--- src/rtl/player_input_capture.sv ---
// -----------------------------------------------------------------------------
// player_input_capture
//
// Collects the player's answer one digit at a time. The digit is set on four
// switches and committed with an active-low pushbutton. The button is
// synchronised and debounced on both edges. Each press emits exactly one
// validated digit with its position in the sequence. A one-cycle done pulse
// follows once the release of the last expected digit has been debounced.
//
// Optional feature, macro PLAYER_INPUT_ECHO_EN:
//   Defining the macro adds echo_num_o / no_echo_num_o. These outputs drive the
//   leftmost display with the synchronised switch value while the player is
//   choosing a digit, so the digit is visible before it is committed.
//
// Ports:
//   clk_i          system clock
//   rst_i          synchronous, active-high reset
//   start_entry_i  one-cycle pulse, arms a new entry from any state
//   seq_length_i   number of digits expected (latched on start, clamped)
//   switches_i     raw digit value, sampled only at commit
//   key_n_i        raw enter button, active-low, asynchronous to clk_i
//   digit_valid_o  one-cycle pulse per committed digit
//   digit_out_o    committed digit, held until the next commit
//   digit_index_o  0-based position of digit_out_o in the sequence
//   bad_digit_o    qualifies digit_valid_o: committed value > 9
//   entry_busy_o   high while an entry is in progress
//   entry_done_o   one-cycle pulse when the last release is debounced
//   echo_num_o     (echo build) synchronised switches while choosing a digit
//   no_echo_num_o  (echo build) blanks the echo display when high
// -----------------------------------------------------------------------------
module player_input_capture #(
  parameter int DEBOUNCE_CYCLES = 500000,
  parameter int MAX_LEN         = 8,
  parameter int CNT_W           = 19
) (
  input  logic       clk_i,
  input  logic       rst_i,
  input  logic       start_entry_i,
  input  logic [3:0] seq_length_i,
  input  logic [3:0] switches_i,
  input  logic       key_n_i,
  output logic       digit_valid_o,
  output logic [3:0] digit_out_o,
  output logic [3:0] digit_index_o,
  output logic       bad_digit_o,
  output logic       entry_busy_o,
  output logic       entry_done_o
`ifdef PLAYER_INPUT_ECHO_EN
  ,
  output logic [3:0] echo_num_o,
  output logic       no_echo_num_o
`endif
);

  typedef enum logic [2:0] {
    ST_IDLE   = 3'd0,
    ST_ARMED  = 3'd1,
    ST_DEB_DN = 3'd2,
    ST_HELD   = 3'd3,
    ST_DEB_UP = 3'd4,
    ST_DONE   = 3'd5
  } state_e;

  localparam logic [CNT_W-1:0] DEB_LAST  = CNT_W'(DEBOUNCE_CYCLES - 1);
  localparam logic [CNT_W-1:0] CNT_ZERO  = CNT_W'(0);
  localparam logic [CNT_W-1:0] CNT_ONE   = CNT_W'(1);
  localparam logic [3:0]       MAX_LEN_C = 4'(MAX_LEN);

  // Requested lengths beyond MAX_LEN are clamped to MAX_LEN.
  function automatic logic [3:0] clamp_len(input logic [3:0] req);
    logic [3:0] res;
    if (req > MAX_LEN_C) begin
      res = MAX_LEN_C;
    end else begin
      res = req;
    end
    return res;
  endfunction

  // Synchroniser stages; both idle at the released (high) level.
  logic             key_meta_q, key_meta_d;
  logic             key_sync_q, key_sync_d;
  logic             press_s;

  state_e           state_q, state_d;
  logic [CNT_W-1:0] deb_cnt_q, deb_cnt_d;
  logic [3:0]       count_q, count_d;
  logic [3:0]       len_q, len_d;
  logic [3:0]       start_len_s;

  logic             digit_valid_q, digit_valid_d;
  logic [3:0]       digit_out_q, digit_out_d;
  logic [3:0]       digit_index_q, digit_index_d;
  logic             bad_digit_q, bad_digit_d;
  logic             entry_busy_q, entry_busy_d;
  logic             entry_done_q, entry_done_d;

`ifdef PLAYER_INPUT_ECHO_EN
  logic [3:0]       sw_meta_q, sw_meta_d;
  logic [3:0]       echo_num_q, echo_num_d;
  logic             no_echo_num_q, no_echo_num_d;
  logic             echo_on_s;
`endif

  assign press_s     = ~key_sync_q;
  assign start_len_s = clamp_len(seq_length_i);

  // Next-state and next-output logic for the synchroniser and entry FSM.
  always_comb begin
    key_meta_d    = key_n_i;
    key_sync_d    = key_meta_q;
    state_d       = state_q;
    deb_cnt_d     = deb_cnt_q;
    count_d       = count_q;
    len_d         = len_q;
    digit_valid_d = 1'b0;
    digit_out_d   = digit_out_q;
    digit_index_d = digit_index_q;
    bad_digit_d   = bad_digit_q;

    if (start_entry_i) begin
      // A new entry overrides whatever the FSM was doing this cycle.
      len_d     = start_len_s;
      count_d   = 4'd0;
      deb_cnt_d = CNT_ZERO;
      if (start_len_s == 4'd0) begin
        state_d = ST_DONE;
      end else begin
        state_d = ST_ARMED;
      end
    end else begin
      case (state_q)
        ST_IDLE: begin
          state_d = ST_IDLE;
        end
        ST_ARMED: begin
          if (press_s) begin
            state_d   = ST_DEB_DN;
            deb_cnt_d = CNT_ZERO;
          end else begin
            state_d = ST_ARMED;
          end
        end
        ST_DEB_DN: begin
          if (!press_s) begin
            state_d = ST_ARMED;
          end else if (deb_cnt_q == DEB_LAST) begin
            // Press is stable: commit the digit exactly once.
            state_d       = ST_HELD;
            digit_valid_d = 1'b1;
            digit_out_d   = switches_i;
            digit_index_d = count_q;
            bad_digit_d   = (switches_i > 4'd9);
            count_d       = count_q + 4'd1;
          end else begin
            deb_cnt_d = deb_cnt_q + CNT_ONE;
          end
        end
        ST_HELD: begin
          if (!press_s) begin
            state_d   = ST_DEB_UP;
            deb_cnt_d = CNT_ZERO;
          end else begin
            state_d = ST_HELD;
          end
        end
        ST_DEB_UP: begin
          if (press_s) begin
            // Bounce on release: back to held, no new digit.
            state_d = ST_HELD;
          end else if (deb_cnt_q == DEB_LAST) begin
            if (count_q == len_q) begin
              state_d = ST_DONE;
            end else begin
              state_d = ST_ARMED;
            end
          end else begin
            deb_cnt_d = deb_cnt_q + CNT_ONE;
          end
        end
        ST_DONE: begin
          state_d = ST_IDLE;
        end
        default: begin
          state_d = ST_IDLE;
        end
      endcase
    end

    entry_busy_d = (state_d == ST_ARMED) || (state_d == ST_DEB_DN) ||
                   (state_d == ST_HELD)  || (state_d == ST_DEB_UP);
    entry_done_d = (state_d == ST_DONE);

`ifdef PLAYER_INPUT_ECHO_EN
    // echo_num_q acts as the second synchroniser stage for the switches.
    sw_meta_d = switches_i;
    echo_on_s = (state_d == ST_ARMED) || (state_d == ST_DEB_DN) ||
                (state_d == ST_HELD);
    if (echo_on_s) begin
      echo_num_d = sw_meta_q;
    end else begin
      echo_num_d = 4'd0;
    end
    no_echo_num_d = ~echo_on_s;
`endif
  end

  // State, counter and registered-output flops with synchronous reset.
  always_ff @(posedge clk_i) begin
    if (rst_i) begin
      key_meta_q    <= 1'b1;
      key_sync_q    <= 1'b1;
      state_q       <= ST_IDLE;
      deb_cnt_q     <= CNT_ZERO;
      count_q       <= 4'd0;
      len_q         <= 4'd0;
      digit_valid_q <= 1'b0;
      digit_out_q   <= 4'd0;
      digit_index_q <= 4'd0;
      bad_digit_q   <= 1'b0;
      entry_busy_q  <= 1'b0;
      entry_done_q  <= 1'b0;
`ifdef PLAYER_INPUT_ECHO_EN
      sw_meta_q     <= 4'd0;
      echo_num_q    <= 4'd0;
      no_echo_num_q <= 1'b1;
`endif
    end else begin
      key_meta_q    <= key_meta_d;
      key_sync_q    <= key_sync_d;
      state_q       <= state_d;
      deb_cnt_q     <= deb_cnt_d;
      count_q       <= count_d;
      len_q         <= len_d;
      digit_valid_q <= digit_valid_d;
      digit_out_q   <= digit_out_d;
      digit_index_q <= digit_index_d;
      bad_digit_q   <= bad_digit_d;
      entry_busy_q  <= entry_busy_d;
      entry_done_q  <= entry_done_d;
`ifdef PLAYER_INPUT_ECHO_EN
      sw_meta_q     <= sw_meta_d;
      echo_num_q    <= echo_num_d;
      no_echo_num_q <= no_echo_num_d;
`endif
    end
  end

  assign digit_valid_o = digit_valid_q;
  assign digit_out_o   = digit_out_q;
  assign digit_index_o = digit_index_q;
  assign bad_digit_o   = bad_digit_q;
  assign entry_busy_o  = entry_busy_q;
  assign entry_done_o  = entry_done_q;
`ifdef PLAYER_INPUT_ECHO_EN
  assign echo_num_o    = echo_num_q;
  assign no_echo_num_o = no_echo_num_q;
`endif

endmodule

--- config.mk ---
export PLATFORM = asap7
export DESIGN_NAME = player_input_capture
export DESIGN_NICKNAME = d
export VERILOG_FILES = /design/src/rtl/player_input_capture.sv
export SDC_FILE = /design/constraint.sdc
export NUM_CORES = 1
export LEC_CHECK = 0
export BUFFER_PORTS_ARGS = -buffer_cell BUFx2_ASAP7_75t_R
export CAP_MARGIN = 40
export CORE_MARGIN = 0.5
export CORE_UTILIZATION = 50
export CORNER = BC
export DETAILED_ROUTE_END_ITERATION = 8
export PLACE_DENSITY = 0.71
export SKIP_CTS_REPAIR_TIMING = 1
export SYNTH_ARGS = -nofsm -noshare
export SYNTH_HDL_FRONTEND = slang
export SYNTH_SLANG_ARGS = --single-unit
--- constraint.sdc ---
# times in ps, capacitances in fF
create_clock -name clk_i -period 390 [get_ports clk_i]
set_input_delay 39 -clock clk_i [delete_from_list [all_inputs] [get_ports clk_i]]
set_output_delay 39 -clock clk_i [all_outputs]
set_load 1 [all_outputs]
--- asap7_excerpts/config.mk ---
# From asap7/config.mk (excerpt)
# A value set with ?= is a default, which the design's own settings replace.
export DONT_USE_CELLS          = *x1p*_ASAP7* *xp*_ASAP7*
export DONT_USE_CELLS          += SDF* ICG*
export IO_PLACER_H             ?= M4
export IO_PLACER_V             ?= M5
export PLACE_DENSITY ?= 0.60
export MIN_ROUTING_LAYER       ?= M2
export MIN_CLK_ROUTING_LAYER   ?= M4
export MAX_ROUTING_LAYER       ?= M7
--- asap7_excerpts/tech.lef ---
# From asap7/lef/asap7_tech_1x_201209.lef (excerpt)
LAYER M1
  TYPE ROUTING ;
  DIRECTION VERTICAL ;
  PITCH 0.036 ;
  WIDTH 0.018 ;
END M1
LAYER M2
  TYPE ROUTING ;
  DIRECTION HORIZONTAL ;
  WIDTH 0.018 ;
  PITCH 0.045 0.036 ;
END M2
LAYER M3
  TYPE ROUTING ;
  DIRECTION VERTICAL ;
  PITCH 0.036 ;
  WIDTH 0.018 ;
END M3
LAYER M4
  TYPE ROUTING ;
  DIRECTION HORIZONTAL ;
  PITCH 0.048 ;
  WIDTH 0.024 ;
END M4
LAYER M5
  TYPE ROUTING ;
  DIRECTION VERTICAL ;
  PITCH 0.048 ;
  WIDTH 0.024 ;
END M5
LAYER M6
  TYPE ROUTING ;
  DIRECTION HORIZONTAL ;
  PITCH 0.064 ;
  WIDTH 0.032 ;
END M6
LAYER M7
  TYPE ROUTING ;
  DIRECTION VERTICAL ;
  PITCH 0.064 ;
  WIDTH 0.032 ;
  TYPE ROUTING ;
  DIRECTION VERTICAL ;
END M7
# From asap7/lef/asap7sc7p5t_28_R_1x_220121a.lef (excerpt)
SITE asap7sc7p5t
  CLASS CORE ;
  SIZE 0.054 BY 0.270 ;
END asap7sc7p5t
--- asap7_excerpts/setRC.tcl ---
# From asap7/setRC.tcl (excerpt)
# Resistance in kohm and capacitance in fF, per um of wire. Final timing uses extracted values instead.
set_layer_rc -layer M2 -resistance 4.62311E-02 -capacitance 1.84542E-01
set_layer_rc -layer M3 -resistance 3.63251E-02 -capacitance 1.53955E-01
set_layer_rc -layer M4 -resistance 2.03083E-02 -capacitance 1.89434E-01
set_layer_rc -layer M5 -resistance 1.93005E-02 -capacitance 1.71593E-01
set_layer_rc -layer M6 -resistance 1.18619E-02 -capacitance 1.76146E-01
set_layer_rc -layer M7 -resistance 1.25311E-02 -capacitance 1.47030E-01
set_wire_rc -signal -resistance 3.23151E-02 -capacitance 1.73323E-01
set_wire_rc -clock -resistance 5.13971E-02 -capacitance 1.44549E-01
--- asap7_excerpts/cells.lib ---
/* Parts of the Liberty data used for synthesis and timing (excerpt, values as in the source).
   Cells: for some kinds of gate, the type with the most total area after synthesis (run 1). It also
   covers part of the worst setup path after layout (run 1). Delay tables are given for some arcs of
   that path. The other tables are samples, cut to their first index points. All files have the
   units and conditions of the first. Everything else is left out. */
/* asap7/lib/NLDM/asap7sc7p5t_AO_RVT_FF_nldm_211120.lib.gz */
library (asap7sc7p5t_AO_RVT_FF_nldm_211120) {
  delay_model : table_lookup;
  capacitive_load_unit (1,ff);
  leakage_power_unit : "1pW";
  time_unit : "1ps";
  voltage_unit : "1V";
  input_threshold_pct_fall : 50;
  input_threshold_pct_rise : 50;
  nom_temperature : 0;
  nom_voltage : 0.77;
  output_threshold_pct_fall : 50;
  output_threshold_pct_rise : 50;
  slew_lower_threshold_pct_fall : 10;
  slew_lower_threshold_pct_rise : 10;
  slew_upper_threshold_pct_fall : 90;
  slew_upper_threshold_pct_rise : 90;
  operating_conditions (PVT_0P77V_0C) {
    process : 1;
    temperature : 0;
    voltage : 0.77;
  }
  cell (AO21x1_ASAP7_75t_R) {
    area : 0.08748;
    leakage_power () {
      value : 82.0151;
    }
    pin (Y) {
      direction : output;
      function : "(A1 * A2) + (B)";
    }
    pin (A1) {
      direction : input;
      capacitance : 0.620008;
      rise_capacitance : 0.620008;
      fall_capacitance : 0.611597;
    }
    pin (A2) {
      direction : input;
      capacitance : 0.634173;
      rise_capacitance : 0.634173;
      fall_capacitance : 0.634001;
    }
    pin (B) {
      direction : input;
      capacitance : 0.634463;
      rise_capacitance : 0.626818;
      fall_capacitance : 0.634463;
    }
  }
}
/* asap7/lib/NLDM/asap7sc7p5t_OA_RVT_FF_nldm_211120.lib.gz */
library (asap7sc7p5t_OA_RVT_FF_nldm_211120) {
  cell (OA211x2_ASAP7_75t_R) {
    area : 0.11664;
    leakage_power () {
      value : 109.87;
    }
    pin (Y) {
      direction : output;
      function : "(A1 * B * C) + (A2 * B * C)";
    }
    pin (A1) {
      direction : input;
      capacitance : 0.541166;
      rise_capacitance : 0.536639;
      fall_capacitance : 0.541166;
    }
    pin (A2) {
      direction : input;
      capacitance : 0.570419;
      rise_capacitance : 0.570067;
      fall_capacitance : 0.570419;
    }
    pin (B) {
      direction : input;
      capacitance : 0.437017;
      rise_capacitance : 0.437017;
      fall_capacitance : 0.430291;
    }
    pin (C) {
      direction : input;
      capacitance : 0.447261;
      rise_capacitance : 0.447261;
      fall_capacitance : 0.439142;
    }
  }
}
/* asap7/lib/NLDM/asap7sc7p5t_SIMPLE_RVT_FF_nldm_211120.lib.gz */
library (asap7sc7p5t_SIMPLE_RVT_FF_nldm_250407) {
  lu_table_template (delay_template_7x7) {
    variable_1 : input_net_transition;
    variable_2 : total_output_net_capacitance;
  }
  cell (NAND2x1_ASAP7_75t_R) {
    area : 0.08748;
    cell_leakage_power : 73.0228;
    leakage_power () {
      value : 73.0228;
    }
    pin (Y) {
      direction : output;
      function : "(!A) + (!B)";
    }
    pin (A) {
      direction : input;
      capacitance : 1.07898;
      rise_capacitance : 1.07898;
      fall_capacitance : 1.04531;
    }
    pin (B) {
      direction : input;
      capacitance : 1.08055;
      rise_capacitance : 1.07894;
      fall_capacitance : 1.08055;
    }
  }
  cell (OR2x2_ASAP7_75t_R) {
    area : 0.08748;
    cell_leakage_power : 106.799;
    leakage_power () {
      value : 106.799;
    }
    pin (Y) {
      direction : output;
      function : "(A) + (B)";
    }
    pin (A) {
      direction : input;
      capacitance : 0.574119;
      rise_capacitance : 0.561511;
      fall_capacitance : 0.574119;
    }
    pin (B) {
      direction : input;
      capacitance : 0.572042;
      rise_capacitance : 0.572042;
      fall_capacitance : 0.571471;
    }
  }
  cell (OR4x1_ASAP7_75t_R) {
    area : 0.10206;
    pin (Y) {
      direction : output;
      function : "(A) + (B) + (C) + (D)";
      timing () {
        related_pin : "D";
        timing_sense : positive_unate;
        timing_type : combinational;
        cell_fall (delay_template_7x7) {
          index_1 ("5, 10, 20, 40, 80, 160, 320");
          index_2 ("0.72, 1.44, 2.88, 5.76, 11.52, 23.04, 46.08");
          values ( \
            "25.4774, 28.3551, 33.0621, 40.9857, 55.1036, 82.0395, 135.341", \
            "26.2724, 29.148, 33.85, 41.7729, 55.8902, 82.8226, 136.125", \
            "27.7786, 30.6621, 35.3639, 43.2724, 57.4055, 84.3501, 137.654", \
            "30.1552, 33.0999, 37.8695, 45.8455, 59.9948, 86.9274, 140.229", \
            "33.5614, 36.5843, 41.473, 49.6212, 63.9987, 91.0379, 144.367", \
            "39.403, 42.5948, 47.7187, 56.1561, 70.6351, 97.8213, 151.307", \
            "50.4451, 53.9127, 59.4377, 68.282, 83.3181, 110.779, 164.325" \
          );
        }
      }
    }
    pin (A) {
      direction : input;
      capacitance : 0.65693;
      rise_capacitance : 0.65693;
      fall_capacitance : 0.65538;
    }
    pin (B) {
      direction : input;
      capacitance : 0.613645;
      rise_capacitance : 0.602144;
      fall_capacitance : 0.613645;
    }
    pin (C) {
      direction : input;
      capacitance : 0.612334;
      rise_capacitance : 0.599666;
      fall_capacitance : 0.612334;
    }
    pin (D) {
      direction : input;
      capacitance : 0.630443;
      rise_capacitance : 0.61667;
      fall_capacitance : 0.630443;
    }
  }
}
/* asap7/lib/NLDM/asap7sc7p5t_SEQ_RVT_FF_nldm_220123.lib */
library (asap7sc7p5t_SEQ_RVT_FF_nldm_220123) {
  lu_table_template (delay_template_7x7) {
    variable_1 : input_net_transition;
    variable_2 : total_output_net_capacitance;
  }
  power_lut_template (passive_power_template_7x1) {
    variable_1 : input_transition_time;
  }
  cell (DFFHQNx1_ASAP7_75t_R) {
    area : 0.2916;
    leakage_power () {
      value : 150.698;
    }
    pin (QN) {
      direction : output;
      function : "IQN";
      timing () {
        related_pin : "CLK";
        timing_sense : non_unate;
        timing_type : rising_edge;
        cell_fall (delay_template_7x7) {
          index_1 ("5, 10, 20, 40, 80, 160, 320");
          index_2 ("0.72, 1.44, 2.88, 5.76, 11.52, 23.04, 46.08");
          values ( \
            "32.221, 35.789, 41.5655, 50.4255, 65.2031, 92.4605, 145.878", \
            "33.746, 37.3171, 43.095, 51.954, 66.7169, 93.9906, 147.409", \
            "36.461, 40.0331, 45.8049, 54.6668, 69.46, 96.7046, 150.123", \
            "40.3932, 43.9543, 49.7248, 58.5865, 73.3693, 100.627, 154.045", \
            "45.564, 49.1282, 54.8955, 63.7651, 78.5317, 105.809, 159.231", \
            "52.3004, 55.8437, 61.6145, 70.4879, 85.2735, 112.537, 165.966", \
            "60.604, 64.1543, 69.9242, 78.7897, 93.5819, 120.861, 174.31" \
          );
        }
      }
    }
    pin (CLK) {
      direction : input;
      capacitance : 0.52201;
      rise_capacitance : 0.517449;
      fall_capacitance : 0.52201;
      internal_power () {
        when : "(!D * !QN)";
        fall_power (passive_power_template_7x1) {
          index_1 ("5, 10");
          values ( \
            "0.729938, 0.724046" \
          );
        }
      }
    }
    pin (D) {
      direction : input;
      capacitance : 0.62135;
      rise_capacitance : 0.62135;
      fall_capacitance : 0.619256;
    }
    ff (IQN,IQNN) {
      clocked_on : "CLK";
      next_state : "!D";
    }
  }
}
-- Cells and area after synthesis (run 1), for the excerpt's cell types
- cells by type (library cell ; count ; area (sq um)):
    DFFHQNx1 ; 44 ; 12.830
    OA211x2 ; 17 ; 1.983
    NAND2x1 ; 18 ; 1.575
    OR2x2 ; 18 ; 1.575
    AO21x1 ; 16 ; 1.400
    OR4x1 ; 8 ; 0.816
    types not in the excerpt (22) ; 132 ; 12.203
    total ; 253 ; 32.382

-- Cell delays on the worst setup path of the routed design (run 1)
With extracted wires. A load is pins plus wire; the timer also models wire resistance, so a delay can differ from the table's value at that load.
- path kind: reg-to-reg
- clock arrival at the launching flip-flop: 41.8 ps
- arc by arc (library cell ; timing arc ; edges ; input wire delay (ps) ; slew at the input (ps) ; load (fF) ; cell delay (ps) ; arrival at the output (ps)):
    DFFHQNx1 ; CLK to QN ; rise to fall ; 0.0 ; 32.7 ; 5.30 ; 55.6 ; 97.4
    OR5x1 ; A to Y ; fall to fall ; 0.3 ; 37.4 ; 6.87 ; 51.7 ; 149.4
    OR4x1 ; B to Y ; fall to fall ; 1.6 ; 44.6 ; 4.49 ; 43.4 ; 194.3
    OR5x1 ; E to Y ; fall to fall ; 0.5 ; 30.7 ; 2.04 ; 40.3 ; 235.1
    OR4x1 ; D to Y ; fall to fall ; 0.3 ; 19.2 ; 1.90 ; 32.0 ; 267.3
    XOR2x2 ; B to Y ; fall to rise ; 0.1 ; 16.6 ; 1.12 ; 26.7 ; 294.2
    AND2x4 ; B to Y ; rise to rise ; 0.0 ; 7.9 ; 0.75 ; 13.1 ; 307.3
- arrival: 307.4 ps
- data required time: 424.2 ps
- setup slack: 116.8 ps

==> impl_metrics.prom, run 1 <==
# TYPE chip_impl_metric gauge
chip_impl_info{name="outcome",value="finished, final reports clean"} 1
chip_impl_metric{name="timing_worst_slew_pin_value",unit="ps"} 75.0
chip_impl_metric{name="ys.warnings.count",unit=""} 1
chip_impl_metric{name="ys_seq_area_share",unit="%"} 39.6
chip_impl_info{name="crit_path_end_kind",value="flop"} 1
chip_impl_metric{name="drt-wirelength-per-cell",unit="microns"} 1.42
chip_impl_metric{name="setup_tns",unit="ps"} 0
chip_impl_info{name="hold_path_startpoint",value="rst_i"} 1
chip_impl_metric{name="timing.reg2reg.worst_path_depth",unit=""} 6
chip_impl_metric{name="final_cells",unit=""} 332
chip_impl_metric{name="first_global_vias",unit=""} 1923
chip_impl_metric{name="io_pins",unit=""} 24
chip_impl_info{name="rsz_0062_raised_after_global_routing",value="false"} 1
chip_impl_info{name="timing.critical_path.from_type",value="flop"} 1
chip_impl_metric{name="flip_flop_and_latch_count_after_synthesis",unit=""} 44
chip_impl_info{name="rr_startpoint",value="deb_cnt_q[0]"} 1
chip_impl_metric{name="clock_latency",unit="ps"} 42
chip_impl_metric{name="holdPathStages",unit=""} 2
chip_impl_metric{name="fin_worst_hold_slack",unit="ps"} 7.43
chip_impl_metric{name="m3RoutedLength",unit="microns"} 219
chip_impl_metric{name="die_h",unit="microns"} 9.05
chip_impl_info{name="worst_r2r_endpoint",value="deb_cnt_q[18]"} 1
chip_impl_metric{name="placement.io_buffers",unit=""} 23
chip_impl_metric{name="routed_wirelength",unit="microns"} 471
chip_impl_info{name="mostFrequentLayoutCells",value="44 x DFFHQNx1_ASAP7_75t_R, 30 x INVx1_ASAP7_75t_R, 28 x BUFx2_ASAP7_75t_R"} 1
chip_impl_metric{name="post_synth_inst_count",unit=""} 253
chip_impl_metric{name="layout-drive-gt1-share",unit="%"} 33.2
chip_impl_metric{name="max_slew_margin",unit="%"} 76.6
chip_impl_info{name="worst_hold_path.endpoint",value="entry_busy_o"} 1
chip_impl_metric{name="detail_route.drc_violations",unit=""} 0
chip_impl_metric{name="cts-buffers-inserted",unit=""} 5
chip_impl_metric{name="cts_buffer_depth",unit=""} 2
chip_impl_info{name="mostFrequentLayoutCell",value="DFFHQNx1_ASAP7_75t_R"} 1
chip_impl_info{name="min_path_type",value="input port to flop"} 1
chip_impl_info{name="cts_tree",value="built"} 1
chip_impl_metric{name="clock_edge_transition_at_the_registers_on_the_reported_setup_and_hold_paths",unit="ps"} 33
chip_impl_metric{name="layout_min_cycle_time",unit="ps"} 273
chip_impl_metric{name="final_antenna_net_count",unit=""} 0
chip_impl_metric{name="crit_path_max_incr_delay",unit="ps"} 56
chip_impl_metric{name="globalRouteOverflowTotal",unit=""} 0
chip_impl_metric{name="setup_viol",unit=""} 0
chip_impl_metric{name="timing_hold_violations_final",unit=""} 0
chip_impl_metric{name="layout-area-overhead-vs-synth",unit="%"} 10.4
chip_impl_metric{name="critical_path_required",unit="ps"} 424
chip_impl_info{name="critical_path.cell_chain",value="OR5x1, OR4x1, OR5x1, OR4x1, XOR2x2, AND2x4"} 1
chip_impl_metric{name="drt-pass1-iter-count",unit=""} 2
chip_impl_metric{name="synth-async-reset-ratio",unit="%"} 0
chip_impl_metric{name="vdd_ir_max",unit="V"} 0.00243
chip_impl_metric{name="clock-sinks",unit=""} 44
chip_impl_metric{name="cellLeakagePower",unit="nW"} 22.6
chip_impl_metric{name="dr_total_vias",unit=""} 2117
chip_impl_metric{name="fp.coreArea",unit="sq um"} 62.6
chip_impl_metric{name="grt_max_degree",unit=""} 18
chip_impl_metric{name="insertedDiodeCount",unit=""} 0
chip_impl_metric{name="place.detailed.instances",unit=""} 324
chip_impl_metric{name="slew_violations",unit=""} 0
chip_impl_info{name="synth_flop_cell",value="DFFHQNx1_ASAP7_75t_R"} 1
chip_impl_metric{name="wl_m4",unit="microns"} 29
chip_impl_metric{name="htree_levels",unit=""} 2
chip_impl_metric{name="power_per_cell_area",unit="nW/um^2"} 8830
chip_impl_info{name="worstSetupPathType",value="flop to flop"} 1
chip_impl_metric{name="start_util",unit="%"} 51.7
chip_impl_metric{name="fillerInstances",unit=""} 334
chip_impl_metric{name="synth_net_count",unit=""} 265
chip_impl_metric{name="die_w",unit="microns"} 9.05
chip_impl_metric{name="r2r_slack",unit="ps"} 117
chip_impl_metric{name="timing.fmax",unit="GHz"} 3.66
chip_impl_metric{name="grt_pass1_wl",unit="microns"} 801
chip_impl_info{name="cts_root_buf",value="BUFx2_ASAP7_75t_R"} 1
chip_impl_metric{name="post-route-util",unit="%"} 57.2
chip_impl_metric{name="routed_length_on_m2",unit="microns"} 209
chip_impl_metric{name="yosysUniqueCellTypes",unit=""} 28
chip_impl_metric{name="worstPathMaxFanout",unit=""} 8
chip_impl_metric{name="rows",unit=""} 29
chip_impl_metric{name="final_skew",unit="ps"} 4.21
chip_impl_metric{name="finish.net_count",unit=""} 285
chip_impl_metric{name="place.detailed.hpwl",unit="microns"} 345
chip_impl_info{name="slowest_cell_on_the_critical_path",value="DFFHQNx1_ASAP7_75t_R"} 1
chip_impl_metric{name="global_route.usage.total",unit="%"} 7.76
chip_impl_metric{name="die_area",unit="sq um"} 81.8
chip_impl_metric{name="fin_total_pwr",unit="mW"} 0.316
chip_impl_metric{name="dr.first_iter.drc_count",unit=""} 39
chip_impl_metric{name="finalWeightedCongestion",unit=""} 0.522
chip_impl_metric{name="synthesis.area",unit="sq um"} 32.4
chip_impl_metric{name="via_per_inst",unit=""} 6.38
chip_impl_metric{name="synthesis.area_per_instance",unit="sq um"} 0.128
chip_impl_metric{name="maxCapViolCount",unit=""} 0
chip_impl_metric{name="timing.final.crit_share",unit="%"} 70.1
chip_impl_metric{name="cp_arrival",unit="ps"} 307
-- power by group --
| group | total [mW] | internal (mW) | switching [mW] |
|---|---|---|---|
| Clock | 0.118 | 0.0559 | 0.0623 |
| Sequential | 0.173 | 0.171 | 0.00194 |
| Combinational | 0.0248 | 0.0114 | 0.0134 |
| Total | 0.316 | 0.238 | 0.0777 |
-- layer usage --
layer  track usage, %  part of all wire (%)  vias to the layer above
M7                  0                     0                        -
M6                  0                     0                        0
M5               2.67                   2.5                        0
M4               2.19                   6.2                       21
M3               14.1                    46                       88
M2               19.0                    44                     1103
M1                  -                     -                      905
-- cell type report --
cell class	instances	area [sq um]	area share, %
Timing Repair Buffer	23	1.68	4.69
Clock buffer	6	0.802	2.24
Clock inverter	2	0.190	0.530
Sequential cell	44	12.8	35.9
Inverter	30	1.31	3.67
Tap cell	58	1.69	4.73
Multi-Input combinational cell	169	17.3	48.3
-- worst max path at each step --
| stage | from | to | slack, ps | depth (start not counted) |
|---|---|---|---|---|
| final | deb_cnt_q[0] | deb_cnt_q[18] | 117 | 6 |
| after global routing | deb_cnt_q[0] | deb_cnt_q[18] | 114 | 6 |
| after CTS | deb_cnt_q[0] | deb_cnt_q[18] | 120 | 6 |
| after detailed placement | deb_cnt_q[0] | deb_cnt_q[18] | 121 | 6 |
| after global placement | deb_cnt_q[0] | deb_cnt_q[18] | 123 | 6 |
| after floorplan | deb_cnt_q[0] | deb_cnt_q[18] | 134 | 7 |
-- synthesized netlist by cell type (3+ instances only) --
master	count	area [sq um]
OA21x2_ASAP7_75t_R	7	0.714
AND2x2_ASAP7_75t_R	6	0.525
AND4x1_ASAP7_75t_R	5	0.510
OAI21x1_ASAP7_75t_R	11	1.28
OA211x2_ASAP7_75t_R	17	1.98
XOR2x2_ASAP7_75t_R	3	0.481
OR4x1_ASAP7_75t_R	8	0.816
NOR2x1_ASAP7_75t_R	14	1.22
OR3x1_ASAP7_75t_R	12	1.05
AOI21x1_ASAP7_75t_R	3	0.350
DFFHQNx1_ASAP7_75t_R	44	12.8
OR5x1_ASAP7_75t_R	4	0.467
INVx1_ASAP7_75t_R	30	1.31
AND3x1_ASAP7_75t_R	12	1.05
AO21x1_ASAP7_75t_R	16	1.40
BUFx6f_ASAP7_75t_R	3	0.437
OR2x2_ASAP7_75t_R	18	1.57
XNOR2x2_ASAP7_75t_R	7	1.12
BUFx2_ASAP7_75t_R	5	0.365
NAND2x1_ASAP7_75t_R	18	1.57
-- metrics by stage --
stage | instance area, sq um | setup WS (ps)
2_1_floorplan | 32.4 | 134
3_3_place_gp | 34.8 | 123
3_5_place_dp | 34.8 | 121
4_1_cts | 35.8 | 120
5_1_grt | 35.8 | 114
6_report | 35.8 | 117
-- worst max-delay path, delay by kind of cell (launching register included) --
family           cells  cell delay (ps)
XOR/XNOR             1               27
AND/OR/NAND/NOR      5              180
flip-flops           1               56
-- state kept, by name, indices dropped and copies added, names as in the netlist, 3 cells and up --
signal	cells
count_q	4
state_q	3
deb_cnt_q	19
len_q	4
digit_out_o	4
digit_index_o	4
-- logic make-up after synthesis --
logic type      share of synthesized area (%)
buf+inv                                  7.07
compound gates                           19.1
flops                                    39.6
xor+xnor                                 4.95
simple gates                             29.3
Power figures use the tool's default switching activity.
==> run 2: changes to the inputs <==
--- a/config.mk
+++ b/config.mk
@@ -5,13 +5,14 @@
 export SDC_FILE = /design/constraint.sdc
 export NUM_CORES = 1
 export LEC_CHECK = 0
+export ABC_AREA = 1
 export BUFFER_PORTS_ARGS = -buffer_cell BUFx2_ASAP7_75t_R
 export CAP_MARGIN = 40
 export CORE_MARGIN = 0.5
 export CORE_UTILIZATION = 50
 export CORNER = BC
 export DETAILED_ROUTE_END_ITERATION = 8
-export PLACE_DENSITY = 0.71
+export PLACE_DENSITY = 0.73
 export SKIP_CTS_REPAIR_TIMING = 1
 export SYNTH_ARGS = -nofsm -noshare
 export SYNTH_HDL_FRONTEND = slang
==> constraint.sdc (replaced) <==
# times in ps, capacitances in fF
create_clock -name clk_i -period 240 [get_ports clk_i]
set_input_delay 24 -clock clk_i [delete_from_list [all_inputs] [get_ports clk_i]]
set_output_delay 24 -clock clk_i [all_outputs]
set_load 1 [all_outputs]
==> run 2 against run 1 <==
Against the previous run: count of clock-buffer cells in the layout is 1 higher; synthesized area increased by 21%; hold slack worse by 4.4 ps; critical path depth up 4; sequential share of layout area down 7.0 points; combinational power increased by 130%; clock power grew 76%; final cell count up 25%; utilization up 1.6 points; clock skew up 0.71 ps; sequential cell count did not move; wire length rose by 32%; largest cell class unchanged; largest power group unchanged; highest routed layer unchanged.
==> impl_metrics.prom, run 2 <==
# TYPE chip_impl_metric gauge
chip_impl_metric{name="detail_route.drc_violations",unit=""} 0
chip_impl_metric{name="rows",unit=""} 32
chip_impl_metric{name="slew_violations",unit=""} 0
chip_impl_info{name="crit_path_end_kind",value="flop"} 1
chip_impl_metric{name="place.detailed.hpwl",unit="microns"} 474
chip_impl_metric{name="ys_seq_area_share",unit="%"} 32.8
chip_impl_metric{name="finalWeightedCongestion",unit=""} 0.573
chip_impl_info{name="hold_path_startpoint",value="seq_length_i[3]"} 1
chip_impl_metric{name="power.net_switching",unit="mW"} 0.134
chip_impl_info{name="cts_root_buf",value="BUFx2_ASAP7_75t_R"} 1
chip_impl_metric{name="setup_viol",unit=""} 0
chip_impl_metric{name="critical_path_required",unit="ps"} 273
chip_impl_metric{name="via_per_inst",unit=""} 6.18
chip_impl_metric{name="r2r_slack",unit="ps"} 8
chip_impl_metric{name="cp_arrival",unit="ps"} 265
chip_impl_metric{name="fp.coreArea",unit="sq um"} 75.6
chip_impl_metric{name="clockPowerShare",unit="%"} 38.0
chip_impl_metric{name="final_skew",unit="ps"} 4.91
chip_impl_metric{name="worstPathMaxFanout",unit=""} 8
chip_impl_metric{name="die_h",unit="microns"} 9.84
chip_impl_metric{name="combPwrFrac",unit="%"} 10.7
chip_impl_info{name="min_path_type",value="input port to flop"} 1
chip_impl_metric{name="clock-sinks",unit=""} 44
chip_impl_metric{name="seq_power_share",unit="%"} 51.3
chip_impl_metric{name="grt_pass1_wl",unit="mm"} 1.03
chip_impl_metric{name="final_antenna_net_count",unit=""} 0
chip_impl_metric{name="timing_hold_violations_final",unit=""} 0
chip_impl_metric{name="insertedDiodeCount",unit=""} 0
chip_impl_metric{name="layout-drive-gt1-share",unit="%"} 31.5
chip_impl_metric{name="power_per_cell_area",unit="nW/um^2"} 12300
chip_impl_metric{name="clock_edge_transition_at_the_registers_on_the_reported_setup_and_hold_paths",unit="ps"} 33
chip_impl_metric{name="cellLeakagePower",unit="nW"} 27.4
chip_impl_metric{name="first_global_vias",unit=""} 2386
chip_impl_metric{name="fin_total_pwr",unit="mW"} 0.546
chip_impl_metric{name="synthDominantCellAreaShare",unit="%"} 32.8
chip_impl_metric{name="synthesis.area_per_instance",unit="sq um"} 0.126
chip_impl_info{name="synth_flop_cell",value="DFFHQNx1_ASAP7_75t_R"} 1
chip_impl_metric{name="finish.net_count",unit=""} 364
chip_impl_metric{name="vdd_ir_max",unit="V"} 0.00353
chip_impl_metric{name="dr.first_iter.drc_count",unit=""} 24
chip_impl_info{name="cts_tree",value="built"} 1
chip_impl_metric{name="power.share.switching",unit="%"} 24.5
chip_impl_metric{name="layout-area-overhead-vs-synth",unit="%"} 13.6
chip_impl_metric{name="globalRouteOverflowTotal",unit=""} 0
chip_impl_metric{name="timing.fmax",unit="GHz"} 4.31
chip_impl_metric{name="post-route-util",unit="%"} 58.8
chip_impl_info{name="timing.critical_path.from_type",value="flop"} 1
chip_impl_info{name="largest_register",value="deb_cnt_q"} 1
chip_impl_metric{name="cts-buffers-inserted",unit=""} 5
chip_impl_info{name="outcome",value="finished, final reports clean"} 1
chip_impl_metric{name="cellInternalPower",unit="mW"} 0.412
chip_impl_metric{name="timing_worst_slew_pin_value",unit="ps"} 95.7
chip_impl_metric{name="synth_net_count",unit=""} 323
chip_impl_metric{name="drt-pass1-iter-count",unit=""} 3
chip_impl_metric{name="flip_flop_and_latch_count_after_synthesis",unit=""} 44
chip_impl_info{name="mostFrequentLayoutCells",value="45 x INVx1_ASAP7_75t_R, 44 x DFFHQNx1_ASAP7_75t_R, 36 x BUFx2_ASAP7_75t_R"} 1
chip_impl_metric{name="synthesis.area",unit="sq um"} 39.1
chip_impl_metric{name="clock_latency",unit="ps"} 42
chip_impl_metric{name="post_synth_inst_count",unit=""} 311
chip_impl_info{name="rr_startpoint",value="deb_cnt_q[0]"} 1
chip_impl_info{name="worstSetupPathType",value="flop to flop"} 1
chip_impl_metric{name="io_pins",unit=""} 24
chip_impl_metric{name="cts_buffer_depth",unit=""} 2
chip_impl_metric{name="htree_levels",unit=""} 2
chip_impl_metric{name="max_slew_margin",unit="%"} 70.1
chip_impl_metric{name="timing.reg2reg.worst_path_depth",unit=""} 10
chip_impl_metric{name="placement.io_buffers",unit=""} 23
chip_impl_metric{name="maxCapViolCount",unit=""} 0
chip_impl_metric{name="synth-async-reset-ratio",unit="%"} 0
chip_impl_metric{name="start_util",unit="%"} 51.7
chip_impl_metric{name="dr_total_vias",unit=""} 2571
chip_impl_metric{name="global_route.usage.total",unit="%"} 8.25
chip_impl_metric{name="die_area",unit="sq um"} 96.8
chip_impl_metric{name="drt-wirelength-per-cell",unit="microns"} 1.49
chip_impl_metric{name="yosysUniqueCellTypes",unit=""} 30
chip_impl_info{name="synth_top_cells_by_count",value="45 x INVx1_ASAP7_75t_R, 44 x DFFHQNx1_ASAP7_75t_R, 34 x NOR2x1_ASAP7_75t_R, 33 x NAND2x1_ASAP7_75t_R, 27 x AOI21x1_ASAP7_75t_R"} 1
chip_impl_info{name="synthMostInstantiatedCell",value="INVx1_ASAP7_75t_R"} 1
chip_impl_info{name="worst_r2r_endpoint",value="count_q[2]"} 1
chip_impl_metric{name="setup_tns",unit="ps"} 0
chip_impl_metric{name="timing.final.crit_share",unit="%"} 96.8
chip_impl_info{name="mostFrequentLayoutCell",value="INVx1_ASAP7_75t_R"} 1
chip_impl_metric{name="layout_min_cycle_time",unit="ps"} 232
chip_impl_info{name="rsz_0062_raised_after_global_routing",value="false"} 1
chip_impl_metric{name="holdPathStages",unit=""} 3
chip_impl_metric{name="routed_wirelength",unit="microns"} 620
chip_impl_metric{name="largest_register_ffs",unit=""} 19
chip_impl_metric{name="grt_max_degree",unit=""} 16
chip_impl_info{name="synth.area.top_cells",value="DFFHQNx1_ASAP7_75t_R 33%, AOI21x1_ASAP7_75t_R 8.1%, NOR2x1_ASAP7_75t_R 7.6%"} 1
chip_impl_info{name="synthDominantAreaCellType",value="DFFHQNx1_ASAP7_75t_R"} 1
chip_impl_metric{name="ys.warnings.count",unit=""} 1
chip_impl_metric{name="die_w",unit="microns"} 9.84
chip_impl_info{name="worst_hold_path.endpoint",value="len_q[3]"} 1
==> run 2: power by group through the flow <==
| stage | Combinational, mW | Clock (mW) | Sequential [mW] |
|---|---|---|---|
| after floorplan | 0.0447 | 0 | 0.291 |
| final | 0.0582 | 0.208 | 0.280 |
| after detailed placement | 0.0557 | 0 | 0.291 |
| after global routing | 0.0608 | 0.216 | 0.281 |
| after CTS | 0.0559 | 0.210 | 0.280 |
| after global placement | 0.0555 | 0 | 0.291 |
==> run 2: worst max-delay path by stage <==
stage / startpoint / to / slack [ps] / cells after the start
floorplan: deb_cnt_q[16] / deb_cnt_q[6] / 19 / 10
global placement: deb_cnt_q[0] / count_q[2] / 14 / 10
detailed placement: deb_cnt_q[0] / count_q[2] / 11 / 10
CTS: deb_cnt_q[0] / count_q[2] / 11 / 10
global route: deb_cnt_q[0] / count_q[2] / 0.2 / 10
finish: deb_cnt_q[0] / count_q[2] / 8 / 10
==> run 2: stage by stage <==
step | std cells | setup WS [ps] | hold WS (ps) | area, sq um
after floorplan | 311 | 19.1 | 28.6 | 39.1
after global placement | 401 | 13.5 | 30.9 | 42.8
after detailed placement | 401 | 11.1 | 31.4 | 42.8
after CTS | 408 | 11.1 | -6.87 | 43.8
after global routing | 416 | 0.214 | 0.499 | 44.4
final | 416 | 7.77 | 3.04 | 44.4
==> run 2: cell families after synthesis <==
group | after synthesis | share of synthesized area, %
and+or+nand+nor | 130 | 35.7
AOI/OAI and AO/OA | 71 | 20.3
buffers and inverters | 59 | 8.32
DFF | 44 | 32.8
xor gates and xnor gates | 7 | 2.87
==> run 2: layout make-up <==
type / instances / area [sq um]
Sequential cell: 44 / 12.8
Inverter: 51 / 2.33
Multi-Input combinational cell: 208 / 23.0
Timing Repair Buffer: 42 / 3.34
Clock buffer: 7 / 1.04
Tap cell: 64 / 1.87
Fill cell: 418 / 31.2
==> run 2: per-layer routing <==
metal	vias to the layer above	global-route usage, %	wire, microns
M4	23	1.79	30
M6	0	0	0
M7	-	0	0
M1	1063	-	-
M3	82	16.6	317
M2	1403	19.5	256
M5	0	2.17	14
==> run 2: critical path, stage by stage (launching register included) <==
cell	delay (ps)
DFFHQNx1_ASAP7_75t_R	51
NOR2x2_ASAP7_75t_R	17
NAND2x2_ASAP7_75t_R	26
INVx1_ASAP7_75t_R	19
NAND3x1_ASAP7_75t_R	16
NOR2x1_ASAP7_75t_R	20
NAND2x1_ASAP7_75t_R	24
NOR2x1_ASAP7_75t_R	17
NAND2x1_ASAP7_75t_R	12
NAND2x1_ASAP7_75t_R	8
NOR2x1_ASAP7_75t_R	7
==> run 3: changes to the inputs <==
--- a/config.mk
+++ b/config.mk
@@ -5,14 +5,15 @@
 export SDC_FILE = /design/constraint.sdc
 export NUM_CORES = 1
 export LEC_CHECK = 0
-export ABC_AREA = 1
 export BUFFER_PORTS_ARGS = -buffer_cell BUFx2_ASAP7_75t_R
 export CAP_MARGIN = 40
+export CELL_PAD_IN_SITES_DETAIL_PLACEMENT = 1
+export CELL_PAD_IN_SITES_GLOBAL_PLACEMENT = 1
 export CORE_MARGIN = 0.5
-export CORE_UTILIZATION = 50
+export CORE_UTILIZATION = 42
 export CORNER = BC
 export DETAILED_ROUTE_END_ITERATION = 8
-export PLACE_DENSITY = 0.73
+export PLACE_DENSITY_LB_ADDON = 0.1
 export SKIP_CTS_REPAIR_TIMING = 1
 export SYNTH_ARGS = -nofsm -noshare
 export SYNTH_HDL_FRONTEND = slang
==> constraint.sdc (replaced) <==
# times in ps, capacitances in fF
create_clock -name clk_i -period 190 [get_ports clk_i]
set_input_delay 19 -clock clk_i [delete_from_list [all_inputs] [get_ports clk_i]]
set_output_delay 19 -clock clk_i [all_outputs]
set_load 1 [all_outputs]
==> run 3 against run 2 <==
Against the previous run: the run now ends with negative setup slack unresolved; count of clock-buffer cells in the layout down 1; combinational power up 32%; sequential share of layout area increased by 1.5 points; register-to-register slack got worse by 45 ps; setup slack lost 45 ps; sequential power is 26% higher; critical path depth shrank 2; highest routed layer unchanged.
==> impl_metrics.prom, run 3 (same netlist as run 1, synthesis figures left out) <==
# TYPE chip_impl_metric gauge
chip_impl_metric{name="critical_path_required",unit="ps"} 234
chip_impl_info{name="hold_path_startpoint",value="seq_length_i[2]"} 1
chip_impl_metric{name="cts-buffers-inserted",unit=""} 5
chip_impl_metric{name="largest_register_ffs",unit=""} 19
chip_impl_metric{name="io_pins",unit=""} 24
chip_impl_info{name="timing.critical_path.from_type",value="flop"} 1
chip_impl_metric{name="worstPathMaxFanout",unit=""} 6
chip_impl_metric{name="globalRouteOverflowTotal",unit=""} 0
chip_impl_metric{name="holdPathStages",unit=""} 3
chip_impl_metric{name="dr.first_iter.drc_count",unit=""} 32
chip_impl_metric{name="timing_worst_slew_pin_value",unit="ps"} 74.6
chip_impl_metric{name="drt-wirelength-per-cell",unit="microns"} 1.53
chip_impl_info{name="outcome",value="finished with violations"} 1
chip_impl_metric{name="setup_tns",unit="ps"} -1135
chip_impl_metric{name="detailedPlace.worstSlack",unit="ps"} -45.1
chip_impl_metric{name="timing.final.crit_share",unit="%"} 120
chip_impl_metric{name="wl_m4",unit="microns"} 23
chip_impl_metric{name="dr_total_vias",unit=""} 2405
chip_impl_metric{name="m3RoutedLength",unit="microns"} 299
chip_impl_metric{name="first_global_vias",unit=""} 2392
chip_impl_metric{name="die_h",unit="microns"} 9.78
chip_impl_metric{name="detail_route.drc_violations",unit=""} 0
chip_impl_info{name="rsz_0062_raised_after_global_routing",value="true"} 1
chip_impl_metric{name="cellLeakagePower",unit="nW"} 31.1
chip_impl_metric{name="layout-area-overhead-vs-synth",unit="%"} 30.7
chip_impl_metric{name="timing.fmax",unit="GHz"} 4.40
chip_impl_metric{name="die_area",unit="sq um"} 95.6
chip_impl_metric{name="htree_levels",unit=""} 2
chip_impl_metric{name="clock_edge_transition_at_the_registers_on_the_reported_setup_and_hold_paths",unit="ps"} 33
chip_impl_info{name="cts_root_buf",value="BUFx2_ASAP7_75t_R"} 1
chip_impl_info{name="rr_startpoint",value="deb_cnt_q[0]"} 1
chip_impl_metric{name="timing_hold_violations_final",unit=""} 0
chip_impl_metric{name="layout-drive-gt1-share",unit="%"} 48.2
chip_impl_metric{name="insertedDiodeCount",unit=""} 0
chip_impl_info{name="worst_hold_path.endpoint",value="len_q[2]"} 1
chip_impl_metric{name="power_per_cell_area",unit="nW/um^2"} 16000
chip_impl_metric{name="start_util",unit="%"} 43.1
chip_impl_metric{name="r2r_slack",unit="ps"} -37
chip_impl_info{name="min_path_type",value="input port to flop"} 1
chip_impl_metric{name="fp.coreArea",unit="sq um"} 75.1
chip_impl_info{name="topRoutingLayerUsed",value="M5"} 1
chip_impl_metric{name="final.setup.worst_slack",unit="ps"} -37.4
chip_impl_info{name="crit_path_end_kind",value="flop"} 1
chip_impl_info{name="failed_checks",value="negative setup slack"} 1
chip_impl_metric{name="grt_max_degree",unit=""} 16
chip_impl_metric{name="via_per_inst",unit=""} 5.95
chip_impl_metric{name="fin_worst_hold_slack",unit="ps"} 2.44
chip_impl_metric{name="max_slew_margin",unit="%"} 76.7
chip_impl_metric{name="global_route.usage.total",unit="%"} 8.03
chip_impl_metric{name="final_skew",unit="ps"} 4.31
chip_impl_info{name="cts_tree",value="built"} 1
chip_impl_info{name="mostFrequentLayoutCell",value="BUFx3_ASAP7_75t_R"} 1
chip_impl_info{name="worstSetupPathType",value="flop to flop"} 1
chip_impl_metric{name="cts_buffer_depth",unit=""} 2
chip_impl_metric{name="final_antenna_net_count",unit=""} 0
chip_impl_metric{name="placement.io_buffers",unit=""} 23
chip_impl_metric{name="clock_latency",unit="ps"} 43
chip_impl_metric{name="finalWeightedCongestion",unit=""} 0.515
chip_impl_metric{name="drt-pass1-iter-count",unit=""} 4
chip_impl_metric{name="setup_viol",unit=""} 37
chip_impl_metric{name="finish.net_count",unit=""} 351
chip_impl_metric{name="vdd_ir_max",unit="V"} 0.00570
chip_impl_metric{name="rows",unit=""} 32
chip_impl_metric{name="routed_length_on_m2",unit="microns"} 287
chip_impl_metric{name="die_w",unit="microns"} 9.78
chip_impl_metric{name="slew_violations",unit=""} 0
chip_impl_metric{name="grt_pass1_wl",unit="mm"} 1.01
chip_impl_metric{name="timing.reg2reg.worst_path_depth",unit=""} 8
chip_impl_metric{name="maxCapViolCount",unit=""} 0
chip_impl_metric{name="cp_arrival",unit="ps"} 271
chip_impl_metric{name="post-route-util",unit="%"} 56.3
chip_impl_metric{name="layout_min_cycle_time",unit="ps"} 227
chip_impl_info{name="worst_r2r_endpoint",value="deb_cnt_q[9]"} 1
chip_impl_info{name="mostFrequentLayoutCells",value="50 x BUFx3_ASAP7_75t_R, 43 x DFFHQNx1_ASAP7_75t_R, 39 x BUFx2_ASAP7_75t_R"} 1
chip_impl_metric{name="routed_wirelength",unit="microns"} 620
chip_impl_metric{name="place.detailed.hpwl",unit="microns"} 463
chip_impl_info{name="largest_register",value="deb_cnt_q"} 1
chip_impl_metric{name="clock-sinks",unit=""} 44
run 3: changes by cell type in the layout (fill, tap and decap cells not counted), sizes merged, moves of 9 or more:
cell	previous run	this run
INV	51	32
AO21	7	16
AOI21	27	3
BUF	49	94
OR3	2	12
NOR2	39	14
OA211	0	17
NAND2	47	18
OR2	4	19
OAI21	20	11
run 3: per-stage QoR:
stage	area, sq um	std cells	power (mW)
after floorplan	32.6	253	0.416
after CTS	40.1	382	0.668
after global routing	42.3	404	0.692
final	42.3	404	0.675
after global placement	39.1	374	0.432
after detailed placement	39.1	374	0.432
run 3: final cells by class:
type	instances	area [sq um]
Tap cell	64	1.87
Fill cell	568	32.8
Clock buffer	6	0.802
Sequential cell	44	12.8
Multi-Input combinational cell	170	17.9
Clock inverter	2	0.190
Inverter	30	1.33
Timing Repair Buffer	88	7.44
run 3: worst max path at each step:
stage / from / depth (start not counted) / endpoint
after floorplan: deb_cnt_q[0] / 7 / deb_cnt_q[18]
after global placement: deb_cnt_q[4] / 6 / digit_out_o[2]
after detailed placement: deb_cnt_q[4] / 6 / digit_out_o[0]
after CTS: deb_cnt_q[4] / 6 / digit_out_o[0]
after global routing: deb_cnt_q[0] / 8 / deb_cnt_q[9]
final: deb_cnt_q[0] / 8 / deb_cnt_q[9]
run 3: per-layer routing:
layer	up-vias	global-route usage [%]
M1	1038	-
M4	18	2.14
M6	0	0
M2	1288	19.0
M7	-	0
M5	0	1.96
M3	61	15.9
run 3: critical path, cell delays in order, from the launching register on:
cell and delay, ps:
DFFHQNx2_ASAP7_75t_R 46, OR5x1_ASAP7_75t_R 38, OR5x1_ASAP7_75t_R 44, NOR3x1_ASAP7_75t_R 18, OR2x2_ASAP7_75t_R 22, BUFx6f_ASAP7_75t_R 15
BUFx6f_ASAP7_75t_R 13, OAI21x1_ASAP7_75t_R 6, OA211x2_ASAP7_75t_R 25
run 3: report_power, final:
| group | internal (mW) | total (mW) | switching, mW | leakage [nW] |
|---|---|---|---|---|
| logic | 0.0411 | 0.0767 | 0.0355 | 23.1 |
| registers | 0.351 | 0.354 | 0.00294 | 7.22 |
| clock network | 0.115 | 0.245 | 0.130 | 0.821 |
